File: src/rtl/fifo_uart_pkg.sv
// Shared definitions for the FIFO-fed UART transmitter: FSM encoding and default timing.
package fifo_uart_pkg;

    typedef enum logic [2:0] {
        ST_IDLE   = 3'd0,
        ST_LOAD   = 3'd1,
        ST_START  = 3'd2,
        ST_DATA   = 3'd3,
        ST_PARITY = 3'd4,
        ST_STOP   = 3'd5
    } uart_state_e;

    localparam int DEF_CLKS_PER_BIT = 16;
    localparam int DEF_STOP_BITS    = 1;

endpackage

File: src/rtl/uart_bit_timer.sv
// Serial bit-period timer: counts 0..CLKS_PER_BIT-1, ticks on terminal count.
module uart_bit_timer
    import fifo_uart_pkg::*;
#(
    parameter int CLKS_PER_BIT = DEF_CLKS_PER_BIT
) (
    input  logic in_clock,
    input  logic in_reset,
    input  logic in_restart,
    output logic out_tick
);

    localparam int CW = (CLKS_PER_BIT > 2) ? $clog2(CLKS_PER_BIT) : 1;
    localparam logic [CW-1:0] TERM = CW'(CLKS_PER_BIT - 1);

    logic [CW-1:0] cnt_q, cnt_d;

    assign out_tick = (cnt_q == TERM);

    always_comb begin
        cnt_d = cnt_q + CW'(1);
        if (in_restart || out_tick) cnt_d = '0;
    end

    always_ff @(posedge in_clock or posedge in_reset) begin
        if (in_reset) cnt_q <= '0;
        else          cnt_q <= cnt_d;
    end

endmodule

File: src/rtl/fifo_uart_tx.sv
// Drains a synchronous FIFO via take/empty and serialises each word as a UART frame
// (start, LSB-first data, optional even parity, 1 or 2 stop bits).
module fifo_uart_tx
    import fifo_uart_pkg::*;
#(
    parameter int DATA_WIDTH   = 8,
    parameter int CLKS_PER_BIT = DEF_CLKS_PER_BIT,
    parameter int PARITY_EN    = 0,
    parameter int STOP_BITS    = DEF_STOP_BITS
) (
    input  logic                  in_clock,
    input  logic                  in_reset,
    input  logic                  in_enable,
    input  logic                  in_empty,
    input  logic [DATA_WIDTH-1:0] in_data,
    output logic                  out_take,
    output logic                  out_tx,
    output logic                  out_busy
);

    // Index counter is shared between data bits and stop bits.
    localparam int IW = (DATA_WIDTH > 2) ? $clog2(DATA_WIDTH) : 1;
    localparam logic [IW-1:0] LAST_BIT  = IW'(DATA_WIDTH - 1);
    localparam logic [IW-1:0] LAST_STOP = IW'(STOP_BITS - 1);

    uart_state_e           state_q, state_d;
    logic [DATA_WIDTH-1:0] shift_q, shift_d;
    logic                  parity_q, parity_d;
    logic [IW-1:0]         idx_q, idx_d;
    logic                  tx_q, tx_d;
    logic                  tick;
    logic                  restart;

    assign out_take = (state_q == ST_IDLE) & in_enable & ~in_empty & ~in_reset;
    assign out_busy = (state_q != ST_IDLE);
    assign out_tx   = tx_q;
    assign restart  = (state_d != state_q);

    uart_bit_timer #(.CLKS_PER_BIT(CLKS_PER_BIT)) u_timer (
        .in_clock   (in_clock),
        .in_reset   (in_reset),
        .in_restart (restart),
        .out_tick   (tick)
    );

    always_comb begin
        state_d  = state_q;
        shift_d  = shift_q;
        parity_d = parity_q;
        idx_d    = idx_q;
        unique case (state_q)
            ST_IDLE: if (out_take) state_d = ST_LOAD;
            ST_LOAD: begin
                shift_d  = in_data;
                parity_d = ^in_data;
                idx_d    = '0;
                state_d  = ST_START;
            end
            ST_START: if (tick) state_d = ST_DATA;
            ST_DATA: if (tick) begin
                shift_d = shift_q >> 1;
                idx_d   = idx_q + IW'(1);
                if (idx_q == LAST_BIT) begin
                    idx_d   = '0;
                    state_d = (PARITY_EN != 0) ? ST_PARITY : ST_STOP;
                end
            end
            ST_PARITY: if (tick) state_d = ST_STOP;
            ST_STOP: if (tick) begin
                idx_d = idx_q + IW'(1);
                if (idx_q == LAST_STOP) begin
                    idx_d   = '0;
                    state_d = ST_IDLE;
                end
            end
            default: state_d = ST_IDLE;
        endcase

        // Line level is derived from the next state so the registered output lines up with it.
        tx_d = 1'b1;
        case (state_d)
            ST_START:  tx_d = 1'b0;
            ST_DATA:   tx_d = shift_d[0];
            ST_PARITY: tx_d = parity_d;
            default:   ;
        endcase
    end

    always_ff @(posedge in_clock or posedge in_reset) begin
        if (in_reset) begin
            state_q  <= ST_IDLE;
            shift_q  <= '0;
            parity_q <= 1'b0;
            idx_q    <= '0;
            tx_q     <= 1'b1;
        end else begin
            state_q  <= state_d;
            shift_q  <= shift_d;
            parity_q <= parity_d;
            idx_q    <= idx_d;
            tx_q     <= tx_d;
        end
    end

endmodule

File: config.mk
export PLATFORM = ihp-sg13g2
export DESIGN_NAME = fifo_uart_tx
export DESIGN_NICKNAME = d
export VERILOG_FILES = /design/src/rtl/fifo_uart_pkg.sv /design/src/rtl/uart_bit_timer.sv /design/src/rtl/fifo_uart_tx.sv
export SDC_FILE = /design/constraint.sdc
export NUM_CORES = 1
export LEC_CHECK = 0
export ABC_AREA = 1
export BUFFER_PORTS_ARGS = -buffer_cell sg13g2_buf_2
export CAP_MARGIN = 20
export CORE_UTILIZATION = 45
export CTS_CLUSTER_DIAMETER = 80
export DETAILED_ROUTE_END_ITERATION = 8
export GPL_TIMING_DRIVEN = 0
export MAX_ROUTING_LAYER = Metal4
export PLACE_DENSITY = 0.67
export SETUP_SLACK_MARGIN = 0.15
export SYNTH_ARGS = -nofsm -noshare
export SYNTH_HDL_FRONTEND = slang
export SYNTH_SLANG_ARGS = --single-unit
export TNS_END_PERCENT = 10
File: constraint.sdc
create_clock -name in_clock -period 1.45 [get_ports in_clock]
set_input_delay 0.145 -clock in_clock [delete_from_list [all_inputs] [get_ports in_clock]]
set_output_delay 0.145 -clock in_clock [all_outputs]
set_load 0.02 [all_outputs]
---- Word level (Yosys, flattened, before mapping) ----
Index checks and enable logic that the tools add are counted.
word-level totals
  output and inout port bits .............. 3
  bits in registers ....................... 20
  input bits .............................. 12
  word-level logic and storage cells ...... 54
cells by class
  equality and inequality tests ........... 13
  multiplexer cells ....................... 18
  reductions and logical operators ........ 9
  bitwise gates (word level) .............. 5
  $add $sub $neg .......................... 2
operators with widths
  operator                                        number
  two-way mux 3 bit                               11
  case mux 3 bit (6 select lines)                 1
  case mux 8 bit (2 select lines)                 1
  == test 3 x 2 -> 1 bit (second input constant)  4
  == test 3 bit (second input constant)           4
  case mux 3 bit (3 select lines)                 1
  two-way mux 8 bit                               1
  XOR reduction 8 bit                             1
  zero test 3 bit                                 2
  nonzero test 3 bit                              2
  adder 4 x 1 -> 4 bit (second input constant)    1
  == test 4 bit (second input constant)           1
  two-way mux 4 bit                               1
  != test 2 x 1 -> 1 bit (second input constant)  2
  adder 3 x 1 -> 3 bit (second input constant)    1
  bitwise AND 1 bit                               3
  == test 3 x 1 -> 1 bit (second input constant)  1
  != test 3 bit                                   1
  case mux 1 bit (3 select lines)                 1
  AND reduction 3 bit                             1
  inverter 1 bit                                  2
  AND reduction 2 bit                             1
  nonzero test 2 bit                              1
  logical OR 1 bit                                1
  two-way mux 1 bit                               1

---- Depth between registers and ports, before layout ----
Gate-level depths: netlist of run 1.
  depth in word-level cells ............... 9
  depth in mapped cells ................... 10

---- Modules after synthesis ----
Synthesis of run 1 repeated with hierarchy kept, for this count alone.
second synthesis, totals
  cells, all modules ...................... 136
  area, all modules ....................... 1993.8 um2
by module, submodules not included
  module          cells an instance  area an instance (um2)  sequential area each (um2)  instances
  fifo_uart_tx    116                1665.4                  783.8                       1
  uart_bit_timer  20                 328.4                   196.0                       1

---- Least setup slack after synthesis of run 1 ----
Ideal clock, no wire load.
  path kind ............................... in2reg
  from .................................... input port in_reset
  to ...................................... register u_timer.cnt_q[1]
  path buffers ............................ 0
  required time ........................... 1.325 ns
  slack ................................... 0.339 ns
  cell stages on the path ................. 6
  data arrival time ....................... 0.986 ns
  cells stage by stage .................... inv_1 -> nand3b_1 -> o21ai_1 -> nor2_1 -> nor2_1 -> nor3_1
between the ends
  longest elaborated chain between the ends .. 7
ends and longest elaborated chain
  what                             RTL line              RTL
  start, declared                  fifo_uart_tx.sv:12    input logic in_reset,
  inverter 1 bit                   fifo_uart_tx.sv:34    assign out_take = (state_q == ST_IDLE) & in_enable & ~in_empty & ~in_reset;
  bitwise AND 1 bit                fifo_uart_tx.sv:34
  two-way mux 3 bit                fifo_uart_tx.sv:52    ST_IDLE: if (out_take) state_d = ST_LOAD;
  case mux 3 bit (6 select lines)  fifo_uart_tx.sv:51    unique case (state_q)
  != test 3 bit                    fifo_uart_tx.sv:37    assign restart = (state_d != state_q);
  logical OR 1 bit                 uart_bit_timer.sv:22  if (in_restart || out_tick) cnt_d = '0;
  two-way mux 4 bit                uart_bit_timer.sv:22
  via u_timer.cnt_d[1]             uart_bit_timer.sv:16  logic [CW-1:0] cnt_q, cnt_d;
  end signal, assigned             uart_bit_timer.sv:27  else cnt_q <= cnt_d;
  end, declared                    uart_bit_timer.sv:16
The timed path passes the listed nets, and every way through them passes these cells.
A chain may end at the register's enable or synchronous reset.

---- Worst setup path in the final report of run 1 ----
  from .................................... input port in_reset
  to ...................................... register u_timer.cnt_q[2]
Same word-level chain as after synthesis.

==> results of run 1 <==
## sequential cells by signal, indices dropped and copies added (netlist names)
signal and count:
out_tx 1, state_q 3, parity_q 1, shift_q 8, idx_q 3, u_timer.cnt_q 4
## cells by family (layout without fill, tap and decap cells)
kind of cell | after synthesis | count (layout) | share of synthesized area [%]
AND/OR/NAND/NOR | 56 | 56 | 24.2
AO/OA/AOI/OAI | 23 | 23 | 11.2
buffers and inverters | 24 | 46 | 7.14
XOR/XNOR | 11 | 11 | 8.06
flip-flops | 20 | 20 | 49.5
## layout make-up
cell class / count / area [um2]
repair buffers: 17 / 149
flip-flops and latches: 20 / 980
inverters: 23 / 132
fillers: 253 / 2050
plain buffers: 1 / 9.07
clock buffers: 5 / 45.4
multi-input cells: 90 / 860
## cell usage in the layout (no fill, tap or decap)
cell type and count:
sg13g2_a21oi_1 2, sg13g2_a22oi_1 7, sg13g2_buf_1 3, sg13g2_buf_2 20
sg13g2_dfrbpq_1 20, sg13g2_inv_1 21, sg13g2_inv_2 1, sg13g2_inv_4 1
sg13g2_nand2_1 21, sg13g2_nand2_2 4, sg13g2_nand2b_1 2, sg13g2_nand3_1 6
sg13g2_nand3b_1 1, sg13g2_nand4_1 2, sg13g2_nor2_1 8, sg13g2_nor2_2 5
sg13g2_nor2b_1 1, sg13g2_nor3_1 6, sg13g2_o21ai_1 14, sg13g2_xnor2_1 7
sg13g2_xor2_1 4
## worst min-delay path by stage
stage | start | end
after floorplan | in_data[7] | shift_q[7]
after global placement | u_timer.cnt_q[0] | u_timer.cnt_q[0]
after detailed placement | shift_q[7] | shift_q[7]
after CTS | in_data[7] | shift_q[7]
after global routing | in_data[7] | shift_q[7]
final | in_data[7] | shift_q[7]
## where the power goes
| part | switching, mW | internal (mW) | total, mW |
|---|---|---|---|
| logic | 0.0346 | 0.0313 | 0.0659 |
| registers | 0.00352 | 0.742 | 0.746 |
| clock network | 0.109 | 0.0686 | 0.178 |
| total | 0.148 | 0.842 | 0.990 |
## worst max-delay path, cell delays in order
cell and delay, ps:
sg13g2_buf_2 60, sg13g2_inv_1 30, sg13g2_buf_1 170, sg13g2_buf_1 250
sg13g2_nand3b_1 160, sg13g2_o21ai_1 120, sg13g2_nor2_1 70, sg13g2_nor2_1 140
sg13g2_nor3_1 80
## per-layer routing
metal | vias up | GRT usage, %
Metal5 | - | -
Metal4 | 0 | 0
Metal3 | 6 | 6.40
Metal2 | 363 | 11.8
Metal1 | 491 | -
## metrics by stage
step / hold slack (ps) / setup slack [ps]
after floorplan: 255 / 339
after detailed placement: 291 / 65.8
after CTS: 149 / 281
final: 151 / 286
after global routing: 142 / 185
after global placement: 288 / 70.8
==> impl_metrics.ini, run 1 <==
[setup_path]
worst_ep_arrival_time_ps = 1230
worst_r2r_path_depth = 6
endpoint_kind = register
worstReg2RegStart = state_q[1]
setup.worst_path.start_class = input port
critical_setup_path_class = in2reg
worst_setup_path_startpoint = in_reset
r2r_setup_slk_ps = 340
maximum_fanout_encountered_on_the_critical_timing_path = 8
crit-reg2reg-capture = idx_q[0]
worst_ep_required_time_ps = 1510
worst_setup_path_endpoint = u_timer.cnt_q[2]

[cells_and_area]
layout.nets = 170
layout.cells.non_filler = 156
postLayoutCoreUtil_pct = 51.5
antenna_cells = 0
area.growth.synth_to_final_pct = 9.80
final_design_area_no_fill_um2 = 2180
final_layout_size_suffix_gt1_share_pct = 19.9

[global_route]
maximum_number_of_pins_on_one_net_before_global_route_repair = 9
globalRouteOverflowTotal = 0
number_of_global_route_vias_before_repair = 901
antenna_found_initial = 0
grt_use_total_pct = 6.11
grt_pass1_wl_um = 4980

[min_path]
kind_of_path_behind_the_tightest_hold_check = in2reg
worst_hold_path.num_cells = 3

[floorplan]
floorplan.rows = 17
floorplan.die_area_um2 = 10300
pin_count = 15
well_tap_count = 0
die_h_um = 101
core_area_um2 = 4230
starting_density_of_the_core_pct = 46.9
dieWidth_um = 101

[yosys]
ys_seq_area_share_pct = 49.5
synth.distinct_cells = 20
post_synthesis_average_cell_area_um2 = 14.8
yosys_warnings = 1
postSynth.topFlopCell = sg13g2_dfrbpq_1
synth_cells = 134
top_cells_by_area_synth = sg13g2_dfrbpq_1, sg13g2_nand2_1, sg13g2_o21ai_1
yosys_register_bits = 20
synth_commonest_cells = sg13g2_inv_1, sg13g2_nand2_1, sg13g2_dfrbpq_1
synth_top_area_share_pct = 49.5
biggest_area_consumer_among_synthesized_cells = sg13g2_dfrbpq_1
mappedNetlistArea_um2 = 1980
synthesis.nets = 146

[cts]
cts_sinks = 20
cts_setup_buffers = 0
path_clk_slew_ps = 50
cts_made_buffers = 5
clkLatencyLatePin_ps = 190
cts_hold_buffers = 0
cts_buffer_depth = 2
clock_tree.root_cell = sg13g2_buf_2
htree_levels = 2
tritoncts_clock_tree = built
ctsResizeCount = 0

[detailed_routing]
detailedRoute.firstPassIterationCount = 4
vias = 860
metal4_routed_wl_um = 45
wl_metal2_um = 1720
post_detailed_routing_wire_length_um = 3040
initialDrtViolationCount = 32
route.detailed.drc = 0
postRouteAntennaNets = 0
maxUsedRoutingLayer = Metal4
metal3WireLength_um = 1280
routed_wl_per_cell_um = 19.5
via_per_inst = 5.51

[timing]
fin_setup_tns_ps = 0
fanout_violations = 0
layout_worst_path_cycle_share_pct = 80.3
finalSetupViolCount = 0
finalMaxSlewViolations = 0
timing.fmax_mhz = 859
grt_setup_unrepaired = no
hold_violations = 0
max-slew-margin-rel_pct = 89.1
worst-slew-pin-transition_ps = 274
worst_clock_skew_ps = 10.3
finalCriticalPeriod_ps = 1160

[flow_run]
maxCapViolCount = 0

[placed_design]
dp_cells = 151
portBuffers = 14
routabilityCongestion = 0.591
post-dp-hpwl_um = 2470
post_dp_cell_area_um2 = 2130

[power]
power.density_nw_per_um2 = 455
report.power.total_uw = 990
power_leakage_nw = 137
irDropWorstVdd_uv = 11400

[status]
status = complete, no violations
Note: power is estimated with default switching activity, not from simulation.
==> inputs of run 2 (changes only) <==
- ABC_AREA: 1 -> 0
- clock period: 1.45 -> 1.1 ns (I/O delays scaled with it)
==> run 2 against run 1 <==
Net effect: flip-flop and latch count stayed put; synthesized cell count is 9.7% lower; final cell count is 11% higher; sequential power is 100% higher; register-to-register slack worse by 300 ps; area after synthesis is 1.9% lower; die area is 1.3% lower.
==> impl_metrics.ini, run 2 <==
[yosys]
synthMostInstantiatedCell = sg13g2_dfrbpq_1
synth_cells = 121
synth_top_area_share_pct = 50.4
synth_commonest_cells = sg13g2_dfrbpq_1, sg13g2_inv_1, sg13g2_o21ai_1
mappedNetlistArea_um2 = 1940
biggest_area_consumer_among_synthesized_cells = sg13g2_dfrbpq_1
yosys_register_bits = 20
ys_seq_area_share_pct = 50.4
yosys_warnings = 1
top_cells_by_area_synth = sg13g2_dfrbpq_1, sg13g2_a22oi_1, sg13g2_o21ai_1
postSynth.topFlopCell = sg13g2_dfrbpq_1
synth.distinct_cells = 24
synthesis.nets = 133
post_synthesis_average_cell_area_um2 = 16.1

[setup_path]
worstReg2RegStart = idx_q[0]
critical_setup_path_class = reg2reg
worst_ep_required_time_ps = 1160
worst_ep_arrival_time_ps = 1120
setup.worst_path.start_class = register
worst_r2r_path_depth = 5
r2r_setup_slk_ps = 40
endpoint_kind = register
maximum_fanout_encountered_on_the_critical_timing_path = 8
crit-reg2reg-capture = out_tx

[placed_design]
routabilityCongestion = 0.605
detailedPlace.worstSlack_ps = -243
dp_cells = 141
portBuffers = 14
post-dp-hpwl_um = 2540
post_dp_cell_area_um2 = 2120

[floorplan]
floorplan.rows = 17
dieWidth_um = 101
pin_count = 15
floorplan.die_area_um2 = 10100
die_h_um = 101
core_area_um2 = 4190
well_tap_count = 0
starting_density_of_the_core_pct = 46.3

[min_path]
worst_hold_startpoint = in_data[7]
kind_of_path_behind_the_tightest_hold_check = in2reg
min_to = shift_q[7]
worst_hold_path.num_cells = 2

[detailed_routing]
vias = 1061
initialDrtViolationCount = 69
route.detailed.drc = 0
postRouteAntennaNets = 0
via_per_inst = 6.13
metal4_routed_wl_um = 349
metal3WireLength_um = 1590
wl_metal2_um = 2070
detailedRoute.firstPassIterationCount = 4
maxUsedRoutingLayer = Metal4
post_detailed_routing_wire_length_um = 4010
routed_wl_per_cell_um = 23.2

[global_route]
antenna_found_initial = 0
maximum_number_of_pins_on_one_net_before_global_route_repair = 9
number_of_global_route_vias_before_repair = 991
grt_use_total_pct = 7.74
grt_pass1_wl_um = 5980
globalRouteOverflowTotal = 0

[cells_and_area]
layout.cells.non_filler = 173
layout.nets = 184
layout.area.seq_um2 = 992
largestRegisters = shift_q (8), u_timer.cnt_q (4)
most-common-layout-cells = sg13g2_buf_2, sg13g2_buf_1, sg13g2_inv_1
final_design_area_no_fill_um2 = 2530
postLayoutCoreUtil_pct = 60.3
mostFrequentLayoutCell = sg13g2_buf_2
final.fill_count = 233
number_of_flip_flops_under_the_largest_register_name = 8
antenna_cells = 0
final_layout_size_suffix_gt1_share_pct = 30.1
largest_register = shift_q
multi_input_area_um2 = 884
area.growth.synth_to_final_pct = 30.2

[timing]
fin_setup_tns_ps = 0
setup_ws_ps = 38.8
finalCriticalPeriod_ps = 1060
fanout_violations = 0
finalSetupViolCount = 0
finalMaxSlewViolations = 0
timing.fmax_mhz = 942
hold_slack_ps = 131
grt_setup_unrepaired = yes
max-slew-margin-rel_pct = 91.0
hold_violations = 0
worst-slew-pin-transition_ps = 227
layout_worst_path_cycle_share_pct = 96.5
worst_clock_skew_ps = 11.3

[power]
clockPowerShare_pct = 10.8
power_leakage_nw = 119
report.power.total_mw = 2.65
combinationalPowerShare_pct = 32.3
irDropWorstVdd_uv = 3250
power.switching_fraction_pct = 26.4
power.density_nw_per_um2 = 1050
p_switching_uw = 700
internal_power_mw = 1.95
register_share_of_total_power_pct = 56.9

[cts]
clkLatencyLatePin_ps = 200
cts_sinks = 20
tritoncts_clock_tree = built
cts_buffer_depth = 2
path_clk_slew_ps = 70
htree_levels = 2
cts_hold_buffers = 0
clock_tree.root_cell = sg13g2_buf_2
cts_made_buffers = 5

[status]
status = complete, no violations

[flow_run]
maxCapViolCount = 0
[run 2: cell types whose count changed in the layout (fill, tap and decap cells not counted), sizes merged, moves of 3 or more]
cell / delta
nor2: -5
buf: +32
xor2: -3
a22oi: +5
nor3: -3
and2: +3
inv: -7
nand2: -21
a21oi: +5
nor2b: +3
[run 2: critical path, cell delays in order, from the launching register on]
cell,delay (ps)
sg13g2_dfrbpq_1,270
sg13g2_nor3_1,210
sg13g2_nand4_1,210
sg13g2_a21oi_2,100
sg13g2_o21ai_1,60
sg13g2_a22oi_1,80
[run 2: logic make-up after synthesis]
| logic type | Yosys count | share of synthesized area [%] |
|---|---|---|
| AOI/OAI and AO/OA | 33 | 16.7 |
| xor gates and xnor gates | 9 | 6.72 |
| buffers and inverters | 19 | 6.44 |
| DFF | 20 | 50.4 |
| muxes | 1 | 0.934 |
| and+or+nand+nor | 39 | 18.8 |
[run 2: timing repair]
action	in CTS	in global routing
hold endpoints to repair	0	0
endpoints found under the setup margin	22	22
setup buffers	10	14
pin swaps	6	11
resized for setup	13	16
[run 2: power groups by stage]
stage	Sequential (mW)	Clock [mW]	Combinational, mW
after CTS	1.50	0.293	0.657
final	1.51	0.287	0.857
after detailed placement	1.54	0	0.512
after global placement	1.54	0	0.482
after floorplan	1.50	0	0.390
after global routing	1.54	0.324	0.939
[run 2: worst max path at each step]
stage	from	endpoint	slack, ps	cells past startpoint
after floorplan	u_timer.cnt_q[0]	out_tx	-80	6
after detailed placement	u_timer.cnt_q[0]	out_tx	-240	6
after CTS	u_timer.cnt_q[3]	out_tx	40	6
after global placement	u_timer.cnt_q[0]	out_tx	-340	6
final	idx_q[0]	out_tx	40	5
after global routing	idx_q[0]	out_tx	-60	5
[run 2: layout make-up]
class,instances,area share [%]
multi-input combinational,82,34.9
timing repair buffer,44,17.0
clock buffer,8,2.65
sequential,20,39.2
inverter,16,3.95
buffer,3,2.22
[run 2: metal layers]
metal	track usage, %	vias to the layer above
Metal1	-	537
Metal2	14.9	466
Metal3	8.15	58
Metal4	0	0
Metal5	-	-
==> inputs of run 3 (changes only) <==
- CORE_AREA: not set -> 18 18 81 84
- CORE_UTILIZATION: 45 -> not set
- CTS_CLUSTER_SIZE: not set -> 4
- DIE_AREA: not set -> 0 0 99 102
- PLACE_DENSITY: 0.67 -> 0.71
==> run 3 against run 2 <==
Net effect: sequential share of layout area rose by 2.2 points; via count fell by 6.1%; first-iteration DRC count fell by 19%; non-clock buffer count fell by 13; utilization fell by 0.61 points; critical path type unchanged; critical endpoint unchanged; largest cell class unchanged.
==> impl_metrics.ini, run 3 (synthesis results as in run 2) <==
[status]
status = complete, no violations

[detailed_routing]
maxUsedRoutingLayer = Metal4
post_detailed_routing_wire_length_um = 3730
route.detailed.drc = 0
initialDrtViolationCount = 56
vias = 996
detailedRoute.firstPassIterationCount = 6
routed_wl_per_cell_um = 23.3
via_per_inst = 6.23
metal4_routed_wl_um = 246
wl_metal2_um = 2020
metal3WireLength_um = 1470
postRouteAntennaNets = 0

[timing]
fin_setup_tns_ps = 0
layout_worst_path_cycle_share_pct = 95.4
max-slew-margin-rel_pct = 91.1
fanout_violations = 0
finalMaxSlewViolations = 0
timing.fmax_mhz = 953
worst_clock_skew_ps = 14.0
finalSetupViolCount = 0
hold_violations = 0
hold_slack_ps = 128
grt_setup_unrepaired = yes
worst-slew-pin-transition_ps = 222
finalCriticalPeriod_ps = 1050

[cells_and_area]
largest_register = shift_q
multi_input_area_um2 = 884
layout.nets = 171
final_layout_size_suffix_gt1_share_pct = 28.7
area.growth.synth_to_final_pct = 23.2
postLayoutCoreUtil_pct = 59.7
antenna_cells = 0
largestRegisters = shift_q (8), u_timer.cnt_q (4)
layout.area.seq_um2 = 991
mostFrequentLayoutCell = sg13g2_buf_2
most-common-layout-cells = sg13g2_buf_2, sg13g2_inv_1, sg13g2_buf_1, sg13g2_dfrbpq_1, sg13g2_o21ai_1
number_of_flip_flops_under_the_largest_register_name = 8
layout.cells.non_filler = 160
final.fill_count = 221

[floorplan]
pin_count = 15
well_tap_count = 0
dieWidth_um = 99
starting_density_of_the_core_pct = 48.5
core_area_um2 = 4010
floorplan.die_area_um2 = 10100
die_h_um = 102
floorplan.rows = 17

[min_path]
worst_hold_path.num_cells = 3
worst_hold_startpoint = in_data[3]
min_to = shift_q[3]
kind_of_path_behind_the_tightest_hold_check = in2reg

[power]
combinationalPowerShare_pct = 28.9
report.power.total_mw = 2.52
power_leakage_nw = 115
internal_power_mw = 1.86
register_share_of_total_power_pct = 59.8
irDropWorstVdd_uv = 4710
power.switching_fraction_pct = 26.1
clockPowerShare_pct = 11.2
power.density_nw_per_um2 = 1050
p_switching_uw = 659

[cts]
cts_sinks = 20
tritoncts_clock_tree = built
clkLatencyLatePin_ps = 200
cts_made_buffers = 5
path_clk_slew_ps = 70
clock_tree.root_cell = sg13g2_buf_2
htree_levels = 2
cts_buffer_depth = 2

[setup_path]
cp_num_buf_inv = 1
worst_ep_required_time_ps = 1160
worst_ep_arrival_time_ps = 1110
setup.worst_path.start_class = register
critical_path.top_delay_family = simple AND/OR/NAND/NOR gates
worst_r2r_path_depth = 6
crit-reg2reg-capture = out_tx
critical-path-slowest-cell = sg13g2_dfrbpq_2
maximum_fanout_encountered_on_the_critical_timing_path = 8
endpoint_kind = register
critical_setup_path_class = reg2reg
r2r_setup_slk_ps = 50
worstReg2RegStart = state_q[2]
critical_path.max_stage_delay_ps = 240
chain_of_cells_forming_the_critical_path = nand2b_1, nor3_2, or2_1, buf_8, o21ai_1, a22oi_1
crit_cells = 6

[placed_design]
dp_cells = 141
routabilityCongestion = 0.580
post-dp-hpwl_um = 2540
portBuffers = 14

[flow_run]
maxCapViolCount = 0

[global_route]
grt_pass1_wl_um = 6120
globalRouteOverflowTotal = 0
antenna_found_initial = 0
grt_use_total_pct = 7.66
number_of_global_route_vias_before_repair = 998
maximum_number_of_pins_on_one_net_before_global_route_repair = 9
## run 3: stage by stage
step | area (um2) | worst slack, ps
finish | 2390 | 50.3
global route | 2390 | -28.6
CTS | 2340 | 50.6
detailed placement | 2120 | -235
global placement | 2080 | -309
floorplan | 1950 | -81.5
## run 3: power groups by stage
stage	Sequential, mW	Clock [mW]	Combinational (mW)
2_1_floorplan	1.50	0	0.390
3_3_place_gp	1.54	0	0.480
3_5_place_dp	1.55	0	0.511
4_1_cts	1.50	0.287	0.665
5_1_grt	1.53	0.331	0.804
6_report	1.51	0.284	0.729
## run 3: cell type report
class	instances	share of cell area (%)
flip-flops and latches	20	41.4
multi-input cells	82	36.9
repair buffers	31	13.0
inverters	16	4.17
clock buffers	8	2.81
plain buffers	3	1.67
## run 3: how the worst max path moves through the flow
stage	from	slack, ps	endpoint
after floorplan	u_timer.cnt_q[0]	-80	out_tx
after global placement	u_timer.cnt_q[0]	-310	out_tx
after detailed placement	u_timer.cnt_q[0]	-230	out_tx
after CTS	u_timer.cnt_q[3]	50	out_tx
after global routing	u_timer.cnt_q[3]	-30	out_tx
final	state_q[2]	50	out_tx
## run 3: worst min-delay path, stage by stage
cell and delay [ps]:
sg13g2_buf_2 60, sg13g2_a22oi_1 60, sg13g2_o21ai_1 50
## run 3: metal layers
metal / track usage, % / vias to the layer above
Metal1: - / 512
Metal2: 14.3 / 451
Metal3: 8.03 / 33
Metal4: 0.564 / 0
Metal5: - / -
## run 3: timing repair
action                                  in CTS  in global routing
endpoints found under the setup margin      22                 21
setup buffers                               11                  0
pin swaps                                    5                 17
hold buffers                                 0                  0
resized for setup                           15                 10
